This design was run with a modified .lib file in place of the original IHP SG13G2 PDK's. Gate delays, capacitances and power were changed (see the excerpt below), so these are not the results of the original IHP SG13G2. The PDK's .lef, .gds and wire RC files are unchanged.

File: config.mk
export PLATFORM = ihp-sg13g2
export DESIGN_NAME = tl_phase_sched_flat
export DESIGN_NICKNAME = d
export VERILOG_FILES = /design/src/rtl/tl_phase_sched_if.sv /design/src/rtl/tl_phase_sched.sv /design/src/flat_wrapper.sv
export SDC_FILE = /design/constraint.sdc
export NUM_CORES = 1
export LEC_CHECK = 0
export BUFFER_PORTS_ARGS = -buffer_cell sg13g2_buf_2
export CAP_MARGIN = 10
export CORE_AREA = 20 20 83 86
export DETAILED_ROUTE_END_ITERATION = 8
export DIE_AREA = 0 0 103 106
export HOLD_SLACK_MARGIN = 0.05
export LIB_FILES = /design/modified/sg13g2_stdcell_typ_1p20V_25C.lib
export SLEW_MARGIN = 10
export SYNTH_ARGS = -nofsm -noshare
export SYNTH_HDL_FRONTEND = slang
export SYNTH_SLANG_ARGS = --single-unit
File: constraint.sdc
create_clock -name clk -period 1.4 [get_ports clk]
set_input_delay 0.28 -clock clk [delete_from_list [all_inputs] [get_ports clk]]
set_output_delay 0.28 -clock clk [all_outputs]
set_load 0.005 [all_outputs]
File: src/rtl/tl_phase_sched_if.sv
// Sensor, request and lamp bundle for the two-street phase scheduler.
// The master drives the street inputs; the slave (scheduler) drives lamps and debug.
interface tl_phase_sched_if #(
  parameter int CNT_W = 6
);
  logic             Ta;
  logic             Tb;
  logic             Lreq_a;
  logic             Lreq_b;
  logic [1:0]       La;
  logic [1:0]       Lb;
  logic [2:0]       state;
  logic [CNT_W-1:0] phase_cnt;

  modport master (
    output Ta, Tb, Lreq_a, Lreq_b,
    input  La, Lb, state, phase_cnt
  );

  modport slave (
    input  Ta, Tb, Lreq_a, Lreq_b,
    output La, Lb, state, phase_cnt
  );
endinterface

File: src/rtl/tl_phase_sched.sv
// Demand-driven traffic phase scheduler: green/yellow/left/left-yellow per street,
// per-phase dwell timer and latched left-turn requests.
module tl_phase_sched #(
  parameter int G_MIN  = 8,
  parameter int G_MAX  = 32,
  parameter int Y_TIME = 3,
  parameter int L_TIME = 6,
  parameter int CNT_W  = 6
) (
  input logic              clk,
  input logic              reset_n,
  tl_phase_sched_if.slave  bus
);

  typedef enum logic [2:0] {
    S_AG  = 3'b000,
    S_AY  = 3'b001,
    S_AL  = 3'b010,
    S_ALY = 3'b011,
    S_BG  = 3'b100,
    S_BY  = 3'b101,
    S_BL  = 3'b110,
    S_BLY = 3'b111
  } state_e;

  localparam logic [1:0] LAMP_GREEN  = 2'b00;
  localparam logic [1:0] LAMP_YELLOW = 2'b01;
  localparam logic [1:0] LAMP_LEFT   = 2'b10;
  localparam logic [1:0] LAMP_RED    = 2'b11;

  localparam logic [CNT_W-1:0] G_MIN_M1  = CNT_W'(G_MIN - 1);
  localparam logic [CNT_W-1:0] G_MAX_M1  = CNT_W'(G_MAX - 1);
  localparam logic [CNT_W-1:0] Y_TIME_M1 = CNT_W'(Y_TIME - 1);
  localparam logic [CNT_W-1:0] L_TIME_M1 = CNT_W'(L_TIME - 1);

  state_e           state_q, state_d;
  logic [CNT_W-1:0] cnt_q;
  logic             pend_a_q, pend_b_q;
  logic             demand_a, demand_b;
  logic             min_done, max_done, y_done, l_done;
  logic             serve_a, serve_b;
  logic             a_left_active, b_left_active;

  // A pending left on the cross street ends the current green just like a car would.
  assign demand_a = bus.Ta | pend_a_q;
  assign demand_b = bus.Tb | pend_b_q;

  assign min_done = (cnt_q >= G_MIN_M1);
  assign max_done = (cnt_q == G_MAX_M1);
  assign y_done   = (cnt_q == Y_TIME_M1);
  assign l_done   = (cnt_q == L_TIME_M1);

  assign a_left_active = (state_q == S_AL) || (state_q == S_ALY);
  assign b_left_active = (state_q == S_BL) || (state_q == S_BLY);

  // NOTE: every output of a combinational block gets a default first so no path infers a latch.
  always_comb begin
    state_d = state_q;
    serve_a = 1'b0;
    serve_b = 1'b0;
    unique case (state_q)
      S_AG:  if (demand_b && (max_done || (min_done && !bus.Ta))) state_d = S_AY;
      S_AY:  if (y_done) begin
               if (pend_a_q) begin
                 state_d = S_AL;
                 serve_a = 1'b1;
               end else begin
                 state_d = S_BG;
               end
             end
      S_AL:  if (l_done) state_d = S_ALY;
      S_ALY: if (y_done) state_d = S_BG;
      S_BG:  if (demand_a && (max_done || (min_done && !bus.Tb))) state_d = S_BY;
      S_BY:  if (y_done) begin
               if (pend_b_q) begin
                 state_d = S_BL;
                 serve_b = 1'b1;
               end else begin
                 state_d = S_AG;
               end
             end
      S_BL:  if (l_done) state_d = S_BLY;
      S_BLY: if (y_done) state_d = S_AG;
    endcase
  end

  // NOTE: sequential state uses non-blocking assignments so every register samples pre-edge values.
  always_ff @(posedge clk or negedge reset_n) begin
    if (!reset_n) begin
      state_q  <= S_AG;
      cnt_q    <= '0;
      pend_a_q <= 1'b0;
      pend_b_q <= 1'b0;
    end else begin
      state_q <= state_d;
      if (state_d != state_q) begin
        cnt_q <= '0;
      end else if (!max_done) begin
        cnt_q <= cnt_q + CNT_W'(1);
      end
      // A request landing on the serving edge is absorbed by that service.
      pend_a_q <= (pend_a_q | (bus.Lreq_a & ~a_left_active)) & ~serve_a;
      pend_b_q <= (pend_b_q | (bus.Lreq_b & ~b_left_active)) & ~serve_b;
    end
  end

  // Lamps decode only from the state register, so they never glitch on input changes.
  always_comb begin
    bus.La = LAMP_RED;
    bus.Lb = LAMP_RED;
    unique case (state_q)
      S_AG:         bus.La = LAMP_GREEN;
      S_AY, S_ALY:  bus.La = LAMP_YELLOW;
      S_AL:         bus.La = LAMP_LEFT;
      S_BG:         bus.Lb = LAMP_GREEN;
      S_BY, S_BLY:  bus.Lb = LAMP_YELLOW;
      S_BL:         bus.Lb = LAMP_LEFT;
    endcase
  end

  assign bus.state     = state_q;
  assign bus.phase_cnt = cnt_q;

endmodule

File: src/flat_wrapper.sv
// flat-port wrapper written by rule: the top's interface ports become plain ports
module tl_phase_sched_flat 
#(
  parameter int G_MIN  = 8,
  parameter int G_MAX  = 32,
  parameter int Y_TIME = 3,
  parameter int L_TIME = 6,
  parameter int CNT_W  = 6
)
  (clk, reset_n, bus_Ta, bus_Tb, bus_Lreq_a, bus_Lreq_b, bus_La, bus_Lb, bus_state, bus_phase_cnt);
  tl_phase_sched_if #(.CNT_W(CNT_W)) bus_i ();
  input logic clk;
  input logic reset_n;
  input wire logic [$bits(bus_i.Ta)-1:0] bus_Ta;
  input wire logic [$bits(bus_i.Tb)-1:0] bus_Tb;
  input wire logic [$bits(bus_i.Lreq_a)-1:0] bus_Lreq_a;
  input wire logic [$bits(bus_i.Lreq_b)-1:0] bus_Lreq_b;
  output wire logic [$bits(bus_i.La)-1:0] bus_La;
  output wire logic [$bits(bus_i.Lb)-1:0] bus_Lb;
  output wire logic [$bits(bus_i.state)-1:0] bus_state;
  output wire logic [$bits(bus_i.phase_cnt)-1:0] bus_phase_cnt;
  assign bus_i.Ta = bus_Ta;
  assign bus_i.Tb = bus_Tb;
  assign bus_i.Lreq_a = bus_Lreq_a;
  assign bus_i.Lreq_b = bus_Lreq_b;
  assign bus_La = bus_i.La;
  assign bus_Lb = bus_i.Lb;
  assign bus_state = bus_i.state;
  assign bus_phase_cnt = bus_i.phase_cnt;
  tl_phase_sched #(.G_MIN(G_MIN), .G_MAX(G_MAX), .Y_TIME(Y_TIME), .L_TIME(L_TIME), .CNT_W(CNT_W)) u_core (.clk(clk), .reset_n(reset_n), .bus(bus_i));
endmodule
File: ihp-sg13g2_excerpts/config.mk
# From ihp-sg13g2/config.mk (excerpt)
# The design's config.mk overrides what is set with ?=.
export DONT_USE_CELLS += \
sg13g2_lgcp_1 \
sg13g2_sighold \
sg13g2_slgcp_1 \
sg13g2_dfrbp_2
export IO_PLACER_V ?= Metal2
export IO_PLACER_H ?= Metal3
export MIN_ROUTING_LAYER    ?= Metal2
export MAX_ROUTING_LAYER    ?= Metal5
File: ihp-sg13g2_excerpts/tech.lef
# From ihp-sg13g2/lef/sg13g2_tech.lef (excerpt)
LAYER Metal2
  TYPE ROUTING ;
  DIRECTION VERTICAL ;
  PITCH 0.48 ;
  WIDTH 0.20 ;
END Metal2
LAYER Metal3
  TYPE ROUTING ;
  DIRECTION HORIZONTAL ;
  PITCH 0.42 ;
  WIDTH 0.20 ;
END Metal3
LAYER Metal4
  TYPE ROUTING ;
  DIRECTION VERTICAL ;
  PITCH 0.48 ;
  WIDTH 0.20 ;
END Metal4
LAYER Metal5
  TYPE ROUTING ;
  DIRECTION HORIZONTAL ;
  PITCH 0.42 ;
  WIDTH 0.20 ;
END Metal5
# From ihp-sg13g2/lef/sg13g2_stdcell.lef (excerpt)
SITE CoreSite
  CLASS CORE ;
  SIZE 0.48 BY 3.78 ;
END CoreSite
File: ihp-sg13g2_excerpts/setRC.tcl
# From ihp-sg13g2/setRC.tcl (excerpt)
# Resistance in kohm and capacitance in pF, per um of wire. Final timing uses extracted values instead.
set_layer_rc -layer Metal2 -resistance 2.53519E-03 -capacitance 1.69121E-04
set_layer_rc -layer Metal3 -resistance 1.54329E-03 -capacitance 1.82832E-04
set_layer_rc -layer Metal4 -resistance 6.31424E-04 -capacitance 1.66454E-04
set_layer_rc -layer Metal5 -resistance 6.84051E-04 -capacitance 8.57431E-05
set_wire_rc -signal -resistance 2.07259E-03 -capacitance 1.73072E-04
set_wire_rc -clock -resistance 2.48603E-03 -capacitance 1.44812E-04
File: ihp-sg13g2_excerpts/modified/cells.lib
/* modified .lib (not the original values) */
/* Excerpt of the modified library that the flow read. Cells: for some kinds of gate, the type with
   the most instances after synthesis of run 1. It also covers part of the worst setup path after
   synthesis of run 1. Some of that path's arcs have their delay table, with only the index points
   near the path's slews and loads. Of an arc's conditions, only those that set its delay on the
   path are kept. Further tables are examples, with their first few index points only. Everything
   else is left out. */
/* /design/modified/sg13g2_stdcell_typ_1p20V_25C.lib (modified) */
library (sg13g2_stdcell_typ_1p20V_25C) {
  delay_model : table_lookup;
  capacitive_load_unit (1,pf);
  leakage_power_unit : "1pW";
  time_unit : "1ns";
  voltage_unit : "1V";
  nom_voltage : 1.2;
  power_lut_template (POWER_7x7ds1) {
    variable_1 : input_transition_time;
    variable_2 : total_output_net_capacitance;
  }
  lu_table_template (TIMING_DELAY_7x7ds1) {
    variable_1 : input_net_transition;
    variable_2 : total_output_net_capacitance;
  }
  power_lut_template (passive_POWER_7x1ds1) {
    variable_1 : input_transition_time;
  }
  cell (sg13g2_a21oi_1) {
    area : 9.072;
    cell_leakage_power : 100.74;
    pin (Y) {
      direction : "output";
      function : "!((A1*A2)+B1)";
      max_capacitance : 0.3;
      internal_power () {
        related_pin : "B1";
        rise_power (POWER_7x7ds1) {
          index_1 ("0.0186, 0.0966, 0.174");
          index_2 ("0.001, 0.0234, 0.039");
          values ( \
            "0.00182997, 0.00219508, 0.0021614", \
            "0.00178146, 0.00199201, 0.0020312", \
            "0.00190712, 0.00192954, 0.0019781" \
          );
        }
      }
    }
    pin (A1) {
      direction : "input";
      capacitance : 0.00295364;
      rise_capacitance : 0.0029262;
      fall_capacitance : 0.00298108;
    }
    pin (A2) {
      direction : "input";
      capacitance : 0.0029885;
      rise_capacitance : 0.0030339;
      fall_capacitance : 0.0029431;
    }
    pin (B1) {
      direction : "input";
      capacitance : 0.00282072;
      rise_capacitance : 0.00288982;
      fall_capacitance : 0.00275163;
    }
  }
  cell (sg13g2_a21oi_2) {
    area : 14.5152;
    pin (Y) {
      direction : "output";
      function : "!((A1*A2)+B1)";
      max_capacitance : 0.6;
      timing () {
        related_pin : "B1";
        timing_sense : negative_unate;
        timing_type : combinational;
        when : "(A1 * !A2)";
        cell_rise (TIMING_DELAY_7x7ds1) {
          index_1 ("0.0186, 0.0966");
          index_2 ("0.001, 0.0468");
          values ( \
            "0.0385912, 0.17011", \
            "0.0634121, 0.203937" \
          );
        }
      }
    }
    pin (A1) {
      direction : "input";
      capacitance : 0.00569678;
      rise_capacitance : 0.00564295;
      fall_capacitance : 0.0057506;
    }
    pin (A2) {
      direction : "input";
      capacitance : 0.00595867;
      rise_capacitance : 0.00604793;
      fall_capacitance : 0.00586942;
    }
    pin (B1) {
      direction : "input";
      capacitance : 0.00552731;
      rise_capacitance : 0.00566602;
      fall_capacitance : 0.00538859;
    }
  }
  cell (sg13g2_and2_1) {
    area : 9.072;
    cell_leakage_power : 148.619;
    pin (X) {
      direction : "output";
      function : "(A*B)";
      max_capacitance : 0.3;
      timing () {
        related_pin : "A";
        timing_sense : positive_unate;
        timing_type : combinational;
        cell_rise (TIMING_DELAY_7x7ds1) {
          index_1 ("0.0186, 0.0966");
          index_2 ("0.001, 0.0234");
          values ( \
            "0.0576788, 0.117521", \
            "0.0856839, 0.146373" \
          );
        }
      }
    }
    pin (A) {
      direction : "input";
      capacitance : 0.00190692;
      rise_capacitance : 0.00190828;
      fall_capacitance : 0.00190556;
    }
    pin (B) {
      direction : "input";
      capacitance : 0.00190209;
      rise_capacitance : 0.00194212;
      fall_capacitance : 0.00186206;
    }
  }
  cell (sg13g2_buf_8) {
    area : 23.5872;
    cell_leakage_power : 886.643;
    pin (X) {
      direction : "output";
      function : "A";
      max_capacitance : 2.4;
      timing () {
        related_pin : "A";
        timing_sense : positive_unate;
        timing_type : combinational;
        cell_fall (TIMING_DELAY_7x7ds1) {
          index_1 ("0.0186, 0.0966, 0.174");
          index_2 ("0.001, 0.1872");
          values ( \
            "0.09267, 0.189018", \
            "0.147291, 0.245418", \
            "0.183657, 0.284965" \
          );
        }
      }
    }
    pin (A) {
      direction : "input";
      capacitance : 0.00633868;
      rise_capacitance : 0.00644455;
      fall_capacitance : 0.00623281;
    }
  }
  cell (sg13g2_dfrbpq_1) {
    area : 48.9888;
    cell_leakage_power : 520.726;
    pin (Q) {
      direction : "output";
      function : "IQ";
      max_capacitance : 0.3;
      timing () {
        related_pin : "CLK";
        timing_sense : non_unate;
        timing_type : rising_edge;
        cell_fall (TIMING_DELAY_7x7ds1) {
          index_1 ("0.0186, 0.0966, 0.174");
          index_2 ("0.001, 0.0234, 0.039");
          values ( \
            "0.166628, 0.225847, 0.263229", \
            "0.207246, 0.266601, 0.304131", \
            "0.234551, 0.293876, 0.331365" \
          );
        }
      }
    }
    pin (CLK) {
      direction : "input";
      capacitance : 0.00210496;
      rise_capacitance : 0.00225671;
      fall_capacitance : 0.00192791;
      internal_power () {
        rise_power (passive_POWER_7x1ds1) {
          index_1 ("0.0186, 0.0966");
          values ( \
            "0.00961072, 0.00927463" \
          );
        }
      }
    }
    pin (D) {
      direction : "input";
      capacitance : 0.00107891;
      rise_capacitance : 0.00107124;
      fall_capacitance : 0.00108659;
    }
    pin (RESET_B) {
      direction : "input";
      capacitance : 0.00386586;
      rise_capacitance : 0.00387341;
      fall_capacitance : 0.00385957;
    }
    ff (IQ,IQN) {
      clear : "RESET_B'";
      clocked_on : "CLK";
      next_state : "D";
    }
  }
  cell (sg13g2_inv_1) {
    area : 5.4432;
    cell_leakage_power : 74.3438;
    pin (Y) {
      direction : "output";
      function : "!(A)";
      max_capacitance : 0.3;
      timing () {
        related_pin : "A";
        timing_sense : negative_unate;
        timing_type : combinational;
        cell_rise (TIMING_DELAY_7x7ds1) {
          index_1 ("0.0186, 0.0966, 0.174");
          index_2 ("0.001, 0.0234, 0.039");
          values ( \
            "0.0176856, 0.0730113, 0.110198", \
            "0.0342567, 0.109546, 0.148214", \
            "0.042535, 0.138486, 0.181664" \
          );
        }
      }
    }
    pin (A) {
      direction : "input";
      capacitance : 0.00283878;
      rise_capacitance : 0.00289001;
      fall_capacitance : 0.00278755;
    }
  }
  cell (sg13g2_mux2_2) {
    area : 19.9584;
    cell_leakage_power : 408.265;
    pin (X) {
      direction : "output";
      function : "(!S*A0)+(S*A1)";
      max_capacitance : 0.6;
      timing () {
        related_pin : "A0";
        timing_sense : positive_unate;
        timing_type : combinational;
        cell_rise (TIMING_DELAY_7x7ds1) {
          index_1 ("0.0186, 0.0966");
          index_2 ("0.001, 0.0468, 0.078");
          values ( \
            "0.0774098, 0.144275, 0.182298", \
            "0.109813, 0.177063, 0.215022" \
          );
        }
      }
    }
    pin (A0) {
      direction : "input";
      capacitance : 0.00252259;
      rise_capacitance : 0.00255851;
      fall_capacitance : 0.00248667;
    }
    pin (A1) {
      direction : "input";
      capacitance : 0.0026165;
      rise_capacitance : 0.00265254;
      fall_capacitance : 0.00258045;
    }
    pin (S) {
      direction : "input";
      capacitance : 0.00458838;
      rise_capacitance : 0.00463063;
      fall_capacitance : 0.00454613;
    }
  }
  cell (sg13g2_nand2b_1) {
    area : 9.072;
    cell_leakage_power : 126.046;
    pin (Y) {
      direction : "output";
      function : "!(!A_N*B)";
      max_capacitance : 0.3;
      internal_power () {
        related_pin : "B";
        rise_power (POWER_7x7ds1) {
          index_1 ("0.0186, 0.0966");
          index_2 ("0.001, 0.0234");
          values ( \
            "0.00220005, 0.00236493", \
            "0.00204426, 0.00222289" \
          );
        }
      }
    }
    pin (A_N) {
      direction : "input";
      capacitance : 0.00179374;
      rise_capacitance : 0.00181768;
      fall_capacitance : 0.00176981;
    }
    pin (B) {
      direction : "input";
      capacitance : 0.0024203;
      rise_capacitance : 0.00251497;
      fall_capacitance : 0.00232563;
    }
  }
  cell (sg13g2_nand3b_1) {
    area : 12.7008;
    pin (Y) {
      direction : "output";
      function : "!(!A_N*B*C)";
      max_capacitance : 0.3;
      timing () {
        related_pin : "A_N";
        timing_sense : positive_unate;
        timing_type : combinational;
        cell_fall (TIMING_DELAY_7x7ds1) {
          index_1 ("0.0186, 0.0966");
          index_2 ("0.001, 0.0234");
          values ( \
            "0.105084, 0.295399", \
            "0.148638, 0.338979" \
          );
        }
      }
    }
    pin (A_N) {
      direction : "input";
      capacitance : 0.00177805;
      rise_capacitance : 0.00180202;
      fall_capacitance : 0.00175407;
    }
    pin (B) {
      direction : "input";
      capacitance : 0.00237847;
      rise_capacitance : 0.00246303;
      fall_capacitance : 0.0022939;
    }
    pin (C) {
      direction : "input";
      capacitance : 0.00239187;
      rise_capacitance : 0.00248892;
      fall_capacitance : 0.00229482;
    }
  }
  cell (sg13g2_nor2_1) {
    area : 7.2576;
    cell_leakage_power : 126.873;
    pin (Y) {
      direction : "output";
      function : "!(A+B)";
      max_capacitance : 0.3;
      timing () {
        related_pin : "A";
        timing_sense : negative_unate;
        timing_type : combinational;
        cell_rise (TIMING_DELAY_7x7ds1) {
          index_1 ("0.0186, 0.0966, 0.174");
          index_2 ("0.001, 0.0234, 0.039");
          values ( \
            "0.059566, 0.245542, 0.373028", \
            "0.0931671, 0.289737, 0.417652", \
            "0.111425, 0.328298, 0.457845" \
          );
        }
      }
    }
    pin (A) {
      direction : "input";
      capacitance : 0.00215888;
      rise_capacitance : 0.00213865;
      fall_capacitance : 0.00217912;
    }
    pin (B) {
      direction : "input";
      capacitance : 0.00207253;
      rise_capacitance : 0.00212487;
      fall_capacitance : 0.00202019;
    }
  }
  cell (sg13g2_o21ai_1) {
    area : 9.072;
    cell_leakage_power : 178.562;
    pin (Y) {
      direction : "output";
      function : "!((A1+A2)*B1)";
      max_capacitance : 0.3;
      timing () {
        related_pin : "A1";
        timing_sense : negative_unate;
        timing_type : combinational;
        cell_rise (TIMING_DELAY_7x7ds1) {
          index_1 ("0.0186, 0.0966");
          index_2 ("0.001, 0.0234, 0.039");
          values ( \
            "0.0688467, 0.230336, 0.340914", \
            "0.0982087, 0.263713, 0.374582" \
          );
        }
      }
    }
    pin (A1) {
      direction : "input";
      capacitance : 0.00293325;
      rise_capacitance : 0.00301384;
      fall_capacitance : 0.00285266;
    }
    pin (A2) {
      direction : "input";
      capacitance : 0.00290632;
      rise_capacitance : 0.00306896;
      fall_capacitance : 0.00274368;
    }
    pin (B1) {
      direction : "input";
      capacitance : 0.00279238;
      rise_capacitance : 0.00287067;
      fall_capacitance : 0.00271409;
    }
  }
  cell (sg13g2_or3_2) {
    area : 14.5152;
    pin (X) {
      direction : "output";
      function : "(A+B+C)";
      max_capacitance : 0.6;
      timing () {
        related_pin : "A";
        timing_sense : positive_unate;
        timing_type : combinational;
        cell_fall (TIMING_DELAY_7x7ds1) {
          index_1 ("0.0186, 0.0966");
          index_2 ("0.001, 0.0468");
          values ( \
            "0.210556, 0.32486", \
            "0.244923, 0.359971" \
          );
        }
      }
    }
    pin (A) {
      direction : "input";
      capacitance : 0.00258569;
      rise_capacitance : 0.00259398;
      fall_capacitance : 0.00257739;
    }
    pin (B) {
      direction : "input";
      capacitance : 0.00252154;
      rise_capacitance : 0.00255633;
      fall_capacitance : 0.00248675;
    }
    pin (C) {
      direction : "input";
      capacitance : 0.00239671;
      rise_capacitance : 0.002495;
      fall_capacitance : 0.00229842;
    }
  }
  cell (sg13g2_or4_1) {
    area : 14.5152;
    cell_leakage_power : 117.904;
    pin (X) {
      direction : "output";
      function : "(A+B+C+D)";
      max_capacitance : 0.3;
    }
    pin (A) {
      direction : "input";
      capacitance : 0.00258785;
      rise_capacitance : 0.00260102;
      fall_capacitance : 0.00257468;
    }
    pin (B) {
      direction : "input";
      capacitance : 0.00249715;
      rise_capacitance : 0.00253225;
      fall_capacitance : 0.00246206;
    }
    pin (C) {
      direction : "input";
      capacitance : 0.00246439;
      rise_capacitance : 0.00251537;
      fall_capacitance : 0.00241342;
    }
    pin (D) {
      direction : "input";
      capacitance : 0.00238229;
      rise_capacitance : 0.00248657;
      fall_capacitance : 0.00227801;
    }
  }
}
The following results are with the modified .lib, not the original.
The excerpt's cells in the synthesized netlist of run 1

Cells by type:

| library cell     | number | total area (um^2) |
|---|---|---|
| a21oi_1          | 13     | 117.9 |
| dfrbpq_1         | 11     | 538.9 |
| nand2b_1         | 8      | 72.6 |
| o21ai_1          | 7      | 63.5 |
| nor2_1           | 5      | 36.3 |
| nand3b_1         | 3      | 38.1 |
| and2_1           | 3      | 27.2 |
| buf_8            | 2      | 47.2 |
| or4_1            | 2      | 29.0 |
| inv_1            | 2      | 10.9 |
| mux2_2           | 1      | 20.0 |
| a21oi_2          | 1      | 14.5 |
| or3_2            | 1      | 14.5 |
| other types (14) | 37     | 364.7 |
| all cells        | 96     | 1395.3 |

Cell delays on the worst setup path before layout of run 1

Ideal clock, no wire load.

Path kind: register to register
Clock arrival at the launching flip-flop: 0.0000 ns

Arcs:

| library cell | pins     | edge in and out | input slew (ns) | load capacitance (pF) | arc delay (ns) | output arrival (ns) |
|---|---|---|---|---|---|---|
| dfrbpq_1     | CLK to Q | rise to fall    | 0.0000          | 0.0112                | 0.1840         | 0.1840 |
| buf_8        | A to X   | fall to fall    | 0.0473          | 0.0233                | 0.1244         | 0.3084 |
| or3_2        | A to X   | fall to fall    | 0.0372          | 0.0184                | 0.2622         | 0.5707 |
| a21oi_2      | B1 to Y  | fall to rise    | 0.0821          | 0.0055                | 0.0725         | 0.6432 |
| nand2b_1     | B to Y   | rise to fall    | 0.0567          | 0.0027                | 0.0786         | 0.7218 |
| a21o_1       | A2 to X  | fall to fall    | 0.0480          | 0.0026                | 0.1124         | 0.8341 |
| buf_4        | A to X   | fall to fall    | 0.0256          | 0.0193                | 0.1154         | 0.9496 |
| nand3b_1     | A_N to Y | fall to fall    | 0.0440          | 0.0011                | 0.1200         | 1.0696 |

Arrival time: 1.0696 ns
Data required time: 1.2534 ns
Slack: 0.1838 ns

The following results are with the modified .lib, not the original.
==> results of run 1 <==
power by group:
group / internal [mW] / switching [mW] / total, mW
sequential: 0.347 / 0.000233 / 0.347
combinational: 0.00460 / 0.00522 / 0.00984
clock: 0.0521 / 0.0607 / 0.113
synth_stat cells, drive strengths merged:
cell / n / share of area
nand4: 4 / 0.031
nor2: 5 / 0.026
nand2b: 9 / 0.062
nand2: 8 / 0.042
and3: 2 / 0.018
o21ai: 7 / 0.046
or4: 2 / 0.021
mux2: 1 / 0.014
nor3: 4 / 0.031
inv: 2 / 0.0078
nand3: 6 / 0.039
a21o: 3 / 0.027
a21oi: 14 / 0.095
and2: 3 / 0.020
nor2b: 4 / 0.026
or3: 1 / 0.010
or2: 2 / 0.014
dfrbpq: 11 / 0.39
buf: 5 / 0.056
nand3b: 3 / 0.027
worst paths after layout:
check	from	to	slack (ps)	cells past startpoint
max	u_core.bus.phase_cnt[3]$_DFFE_PN0P_	u_core.pend_a_q$_DFF_PN0_	110	5
min	bus_Lreq_b	u_core.pend_b_q$_DFF_PN0_	230	3
max reg2reg	u_core.bus.phase_cnt[3]$_DFFE_PN0P_	u_core.pend_a_q$_DFF_PN0_	110	5
min reg2reg	u_core.pend_b_q$_DFF_PN0_	u_core.pend_b_q$_DFF_PN0_	350	2
max in group asynchronous	reset_n	u_core.pend_b_q$_DFF_PN0_	780	2
min in group asynchronous	reset_n	u_core.bus.phase_cnt[3]$_DFFE_PN0P_	320	1
placed cells by master, fill, tap and decap left out:
cell	instances
or4_1	2
and2_1	3
o21ai_1	7
nor2b_1	3
nor3_1	3
nor2b_2	1
nand2_1	8
or2_2	1
a21o_1	3
and3_1	2
buf_4	1
a21oi_2	1
nand4_1	4
nand3_1	6
buf_2	22
nand2b_1	8
dfrbpq_2	2
mux2_2	1
nor3_2	1
dfrbpq_1	9
a21oi_1	13
nand2b_2	1
nand3b_1	3
or2_1	1
nor2_1	5
or3_2	1
buf_1	5
inv_1	2
tightest hold or removal path: stages:
cell	delay [ps]
buf_2	80
a21oi_1	60
a21oi_1	30
logic make-up after synthesis:
family / count (synthesis) / synth area share
compound gates: 24 / 0.168
buf+inv: 7 / 0.0637
flops: 11 / 0.386
mux: 1 / 0.0143
simple gates: 53 / 0.368
flip-flops by register name, indices dropped and copies added, names as in the netlist:
signal / cells
u_core.bus.phase_cnt: 6
u_core.bus.state: 3
u_core.pend_a_q: 1
u_core.pend_b_q: 1
repair_timing:
item,4_1_cts,5_1_grt
resized for setup,1,4
hold endpoints to repair,0,0
endpoints found under the setup margin,1,5
setup buffers,0,1
pin swaps,0,2
per-layer routing:
layer	routed length, um	global-route usage	vias up
Metal4	49	0	0
Metal2	1750	0.118	347
Metal1	-	-	395
Metal3	1080	0.0467	12
Metal5	0	0	-
layout make-up:
type                       instances  area, um^2
sequential                        11         543
multi-input combinational         78         771
inverter                           2        10.9
timing repair buffer              24         214
clock buffer                       4        36.3
fill                             254        2200
==> metrics.csv, run 1 <==
stage;metric;value;unit
drt;ant_nets;0;
drt;via_per_inst;6.34;
cts;cts.clk_slew.worst_paths;100;ps
worst_hold_path;worst_hold_path_type;in -> reg;
sta;fin_setup_tns;0;ps
sta;slew_viol_final;0;
flow_run;maxCapViolCount;0;
die;dieArea;10900;um^2
grt;grt_overflow;0;
finish;drive_above_1_share;0.269;
sta;fin_crit;1290;ps
setup_path;slowest_stage;or3_2;
pwr;p_per_area;298;nW/um^2
place;dp_slack;58.1;ps
sta;slew_headroom;0.878;
setup_path;crit_path_end_kind;flop;
cts;cts_tree;done;
die;core;3770;um^2
finish;final_util;0.417;
setup_path;slowest_delay;300;ps
die;row_count;16;
drt;totalWireLength;2880;um
place;numPortBuffers;18;
outcome;status;finished, final reports clean;
place;dpl-instance-area;1520;um^2
cts;ctsLongestPathBuffers;2;
sta;drv_fanout;0;
grt;grt_antenna_before_repair;0;
drt;vias;754;
pwr;vdd_drop_max;2.38;mV
finish;areaGrowthSynthToFinish;12.9;%
setup_path;path_max_fanout;6;
finish;nNetsFinal;126;
finish;design_area;1570;um^2
logic_synthesis;ys_seq_area_frac;0.386;
logic_synthesis;syn_area;1400;um^2
logic_synthesis;yosysWarnings;1;
logic_synthesis;syn_avg_cell_area;14.5;um^2
place;dp_hpwl;2210;um
grt;grt_pass1_vias;767;
cts;cts_made_buffers;3;
grt;grt_max_degree;9;
place;routabilityCongestion;0.458;
logic_synthesis;synth-seq-cells;11;
setup_path;crit_family;simple AND/OR/NAND/NOR gates;
setup_path;crit_buf_inv;0;
sta;setup_viol;0;
sta;period_share;0.922;
grt;grt_pass1_wl;4690;um
die;ios;19;
setup_path;crit_chain;or3_2 -> nor3_2 -> nand3b_1 -> a21oi_1 -> nor2_1;
cts;cts-root-buf;buf_2;
setup_path;cp.required;1540;ps
cts;clkLatencyLatePin;250;ps
pwr;p_leak;185;nW
cts;hold_buffers;0;
setup_path;start_kind;flop;
logic_synthesis;synthCells;96;
sta;fin_worst_skew;11.3;ps
drt;wl_per_cell;24.2;um
sta;clock.fmax;774;MHz
sta;hold_viol;0;
die;start_util;0.370;
cts;cts.sinks;11;
logic_synthesis;syn_nets;102;
die;die_w;103;um
finish;fin_cells;119;
drt;drtIter0Drc;45;
finish;n_antenna_cell;0;
setup_path;criticalPathCategory;reg -> reg;
die;taps;0;
sta;holdWs;231;ps
setup_path;critical_path_arrival;1430;ps
sta;worst_pin_slew;306;ps
sta;layout_setup_ws;109;ps
logic_synthesis;yosysUniqueCellTypes;27;
drt;route.detailed.drc;0;
pwr;power;0.470;mW
place;place_inst;114;
die;die_height;106;um
grt;track_usage;0.0384;
cts;cts.htree.levels;1;
drt;drtPass1Iterations;4;
Power figures use the tool's default switching activity.
==> run 2: changes to the inputs <==
==> constraint.sdc (replaced) <==
create_clock -name clk -period 1.4 [get_ports clk]
set_input_delay 0.21 -clock clk [delete_from_list [all_inputs] [get_ports clk]]
set_output_delay 0.21 -clock clk [all_outputs]
set_load 0.005 [all_outputs]
The following results are with the modified .lib, not the original.
==> run 2 against run 1 <==
Against the previous run:
- clock skew up 4.6 ps
- fmax is 3.1% higher
- total power decreased by 1.3%
- largest cell class unchanged
- combinational power fell by 2.8%
- design area down 0.35%
- clock-buffer cell count is the same
- critical path type is now reg -> out
- non-clock buffer count unchanged
- critical endpoint is now bus_La[1]
- hold slack got worse by 41 ps
- critical path depth decreased by 1
- routed wire length shrank 5.4%
==> metrics.csv, run 2 (synthesized netlist as in run 1, its figures left out) <==
stage;metric;value;unit
setup_path;critPathLaunch;u_core.bus.state[1]$_DFF_PN0_;
cts;cts.sinks;11;
sta;hold_viol;0;
grt;grt_pass1_wl;4400;um
finish;final_util;0.416;
finish;areaGrowthSynthToFinish;12.5;%
worst_hold_path;hold_depth;3;
finish;nNetsFinal;126;
sta;drv_fanout;0;
sta;worst_pin_slew;298;ps
drt;wl_metal4;53;um
drt;route.detailed.drc;0;
die;dieArea;10900;um^2
pwr;p_leak;186;nW
setup_path;crit_top_cell;buf_2;
sta;setup_viol;0;
drt;vias;718;
finish;n_antenna_cell;0;
sta;fin_crit;1250;ps
sta;period_share;0.894;
finish;nFillCells;246;
worst_hold_path;hold_end;u_core.pend_b_q$_DFF_PN0_;
die;start_util;0.370;
sta;slew_viol_final;0;
finish;seq_area;541;um^2
setup_path;cp.required;1190;ps
die;die_w;103;um
worst_hold_path;hold_start;bus_Lreq_b;
setup_path;r2r_setup_slack;150;ps
cts;cts_tree;done;
finish;multi_input_area;773;um^2
grt;track_usage;0.0361;
place;dp_hpwl;2120;um
cts;hold_buffers;0;
drt;via_per_inst;6.03;
drt;drtIter0Drc;34;
cts;cts_made_buffers;3;
sta;clock.fmax;799;MHz
die;core;3770;um^2
drt;wl_per_cell;22.9;um
worst_hold_path;worst_hold_path_type;in -> reg;
drt;wl_metal2;1710;um
pwr;vdd_drop_max;3.36;mV
place;numPortBuffers;18;
setup_path;critical_path_arrival;1040;ps
setup_path;timing.rr.end;u_core.bus.state[0]$_DFF_PN0_;
setup_path;crit_chain;buf_2 -> nand2_1 -> nand2b_1 -> buf_2;
die;ios;19;
finish;final_common_cell;buf_2;
grt;grt_max_degree;9;
finish;drive_above_1_share;0.269;
cts;ctsLongestPathBuffers;2;
setup_path;path_max_fanout;8;
place;routabilityCongestion;0.458;
grt;grt_pass1_vias;692;
setup_path;criticalPathCategory;reg -> out;
pwr;p_per_area;296;nW/um^2
cts;cts-root-buf;buf_2;
cts;cts.clk_slew.worst_paths;90;ps
setup_path;start_kind;flop;
drt;drtPass1Iterations;4;
finish;layout_common_cells;buf_2, a21oi_1, dfrbpq_1;
setup_path;rr_worst_depth;5;
die;taps;0;
drt;ant_nets;0;
setup_path;slowest_delay;270;ps
sta;fin_worst_skew;15.8;ps
setup_path;r2r_start;u_core.bus.phase_cnt[4]$_DFFE_PN0P_;
sta;fin_setup_tns;0;ps
grt;grt_overflow;0;
outcome;status;finished, final reports clean;
setup_path;crit_path_end_kind;primary output;
cts;cts.htree.levels;1;
grt;grt_antenna_before_repair;0;
sta;slew_headroom;0.881;
finish;largest_reg_flops;6;
die;die_height;106;um
cts;clkLatencyLatePin;240;ps
sta;grt_setup_unrepaired;false;
die;row_count;16;
drt;totalWireLength;2730;um
setup_path;slowest_stage;dfrbpq_1;
flow_run;maxCapViolCount;0;
drt;metal3_length;962;um
-- run 2: metal layers --
metal   GRT usage  share of wire
Metal3     0.0451           0.35
Metal5          0              0
Metal4          0          0.019
Metal2      0.109           0.63
-- run 2: how the worst max path moves through the flow --
stage                                          endpoint  slack (ps)  cells after the start
floorplan                 u_core.bus.state[0]$_DFF_PN0_         180                      7
global placement          u_core.bus.state[0]$_DFF_PN0_         150                      5
global route        u_core.bus.phase_cnt[0]$_DFFE_PN0P_           9                      5
finish                                        bus_La[1]         150                      4
detailed placement  u_core.bus.phase_cnt[1]$_DFFE_PN0P_         160                      5
CTS                                           bus_La[1]          70                      4
-- run 2: timing repair --
item                                    CTS  global route
hold endpoints to repair                  0             0
gates resized for setup                   0             4
setup buffers                             0             0
endpoints found under the setup margin    0             5
-- run 2: power by group --
part	internal, mW	switching, mW
Sequential	0.348	0.000213
Combinational	0.00460	0.00493
Clock	0.0519	0.0546
-- run 2: through the flow --
step                      hold slack [ps]  total power [mW]  instance area (um^2)  instances  worst slack, ps
after floorplan                       284             0.357                  1400         96              184
after CTS                             183             0.467                  1560        119             67.9
after detailed placement              317             0.366                  1520        115              158
after global routing                  193             0.479                  1570        119             9.21
after global placement                325             0.366                  1520        115              151
final                                 189             0.464                  1570        119              148
-- run 2: layout make-up --
| cell class | count | area share |
|---|---|---|
| clock buffer | 4 | 0.0231 |
| inverter | 2 | 0.00694 |
| multi-input combinational | 78 | 0.492 |
| sequential | 11 | 0.345 |
| timing repair buffer | 24 | 0.133 |
-- run 2: critical path: cells and delay by family (launching register included) --
kind / cells / cell delay (ps)
flip-flops: 1 / 270
buffers and inverters: 2 / 330
AND/OR/NAND/NOR: 2 / 190
==> run 3: changes to the inputs <==
==> constraint.sdc (replaced) <==
create_clock -name clk -period 1.52 [get_ports clk]
set_input_delay 0.228 -clock clk [delete_from_list [all_inputs] [get_ports clk]]
set_output_delay 0.228 -clock clk [all_outputs]
set_load 0.005 [all_outputs]
The following results are with the modified .lib, not the original.
==> run 3 against run 2 <==
Against the previous run:
- critical path depth stayed put
- setup slack improved by 20 ps
- critical path type unchanged
- non-clock buffer count decreased by 1
- clock skew is 15 ps lower
- clock power is 4% lower
- design area is 1.0% lower
- cell count fell by 0.84%
- largest cell class unchanged
- sequential share of layout area up 0.25 points
- highest routed layer is now Metal5
- hold slack gained 11 ps
- routed wire length is 0.92% higher
==> metrics.csv, run 3 (synthesized netlist as in run 1, its figures left out) <==
stage;metric;value;unit
outcome;status;finished, final reports clean;
sta;slew_headroom;0.885;
setup_path;start_kind;flop;
die;die_w;103;um
sta;holdWs;200;ps
place;dp_hpwl;2190;um
die;row_count;16;
setup_path;path_max_fanout;8;
cts;ctsLongestPathBuffers;2;
finish;layout_common_cells;buf_2, a21oi_1, dfrbpq_1;
cts;cts.htree.levels;1;
setup_path;criticalPathCategory;reg -> out;
drt;ant_nets;0;
cts;cts_tree;done;
place;numPortBuffers;18;
die;dieArea;10900;um^2
cts;cts.clk_slew.worst_paths;90;ps
sta;fin_worst_skew;0.893;ps
grt;grt_overflow;0;
pwr;p_switching;0.0602;mW
sta;period_share;0.890;
sta;fin_setup_tns;0;ps
worst_hold_path;worst_hold_path_type;in -> reg;
cts;cts-root-buf;buf_2;
drt;wl_per_cell;23.3;um
place;place_inst;114;
pwr;switching_share;0.139;
finish;areaGrowthSynthToFinish;11.3;%
grt;track_usage;0.0354;
setup_path;critical_path_arrival;1120;ps
grt;grt_pass1_wl;4330;um
cts;cts.sinks;11;
setup_path;slowest_delay;280;ps
sta;fin_crit;1350;ps
pwr;vdd_drop_max;1.52;mV
finish;n_antenna_cell;0;
sta;setup_viol;0;
cts;cts_setup_buffers;0;
finish;fin_cells;118;
sta;hold_viol;0;
drt;vias;747;
drt;drtIter0Drc;25;
finish;largest_reg_flops;6;
sta;slew_viol_final;0;
die;ios;19;
setup_path;slowest_stage;dfrbpq_1;
pwr;combPwrFrac;0.021;
pwr;seqPwrFrac;0.740;
finish;final_util;0.412;
cts;cts_made_buffers;3;
grt;grt_pass1_vias;734;
cts;hold_buffers;0;
sta;layout_setup_ws;168;ps
pwr;p_per_area;278;nW/um^2
drt;drtPass1Iterations;4;
finish;final_common_cell;buf_2;
place;routabilityCongestion;0.459;
die;core;3770;um^2
drt;route.detailed.drc;0;
die;die_height;106;um
finish;drive_above_1_share;0.237;
cts;clkLatencyLatePin;240;ps
finish;nNetsFinal;125;
grt;grt_max_degree;9;
pwr;p_leak;188;nW
drt;totalWireLength;2750;um
pwr;internal_power;0.372;mW
sta;worst_pin_slew;289;ps
setup_path;crit_path_end_kind;primary output;
cts;cts_resized;0;
flow_run;maxCapViolCount;0;
setup_path;cp.required;1290;ps
die;taps;0;
setup_path;crit_chain;buf_1 -> nand2_1 -> nand2b_1 -> buf_2;
grt;grt_antenna_before_repair;0;
sta;drv_fanout;0;
place;dp_slack;243;ps
sta;grt_setup_unrepaired;false;
sta;clock.fmax;740;MHz
pwr;p_clk_frac;0.239;
die;start_util;0.370;
drt;via_per_inst;6.33;
-- run 3: cell count changes in the layout (fill, tap and decap cells not counted) --
| cell | delta |
|---|---|
| nor2b_1 | +1 |
| nor2b_2 | -1 |
| buf_2 | -1 |
| a21o_1 | +1 |
| a21o_2 | -1 |
| dfrbpq_1 | +1 |
| dfrbpq_2 | -1 |
-- run 3: area by class of cell --
cell class | count | area (um^2)
clock buffers | 4 | 36.3
fillers | 247 | 2220
inverters | 2 | 10.9
multi-input cells | 78 | 767
flip-flops and latches | 11 | 539
repair buffers | 23 | 200
-- run 3: worst paths after layout --
path                                                     start                                  end  slack, ps  cells after the start
max in group asynchronous                              reset_n            u_core.pend_b_q$_DFF_PN0_        920                      2
min reg2reg                          u_core.pend_b_q$_DFF_PN0_            u_core.pend_b_q$_DFF_PN0_        340                      2
min in group asynchronous                              reset_n  u_core.bus.phase_cnt[4]$_DFFE_PN0P_        240                      1
max reg2reg                u_core.bus.phase_cnt[4]$_DFFE_PN0P_  u_core.bus.phase_cnt[0]$_DFFE_PN0P_        210                      5
max                              u_core.bus.state[1]$_DFF_PN0_                            bus_La[1]        170                      4
min                                                 bus_Lreq_b            u_core.pend_b_q$_DFF_PN0_        200                      3
-- run 3: routing by layer --
layer / wire [um] / part of all wire / track usage
Metal5: 15 / 0.0055 / 0
Metal4: 57 / 0.021 / 0
Metal3: 959 / 0.35 / 0.0484
Metal2: 1720 / 0.62 / 0.102
-- run 3: power groups by stage --
stage	clock, mW	combinational (mW)	sequential (mW)
6_report	0.103	0.00905	0.320
5_1_grt	0.117	0.00982	0.319
3_3_place_gp	0	0.00903	0.328
3_5_place_dp	0	0.00911	0.328
2_1_floorplan	0	0.00125	0.328
4_1_cts	0.106	0.00914	0.319
-- run 3: per-stage QoR --
step | instance area (um^2) | power [mW]
final | 1550 | 0.432
after global routing | 1550 | 0.445
after global placement | 1520 | 0.337
after detailed placement | 1520 | 0.337
after floorplan | 1400 | 0.329
after CTS | 1550 | 0.435
-- run 3: worst max-delay path, delay by kind of cell (launching register included) --
kind	cells	cell delay (ps)
and+or+nand+nor	2	220
DFF	1	280
buffers and inverters	2	380
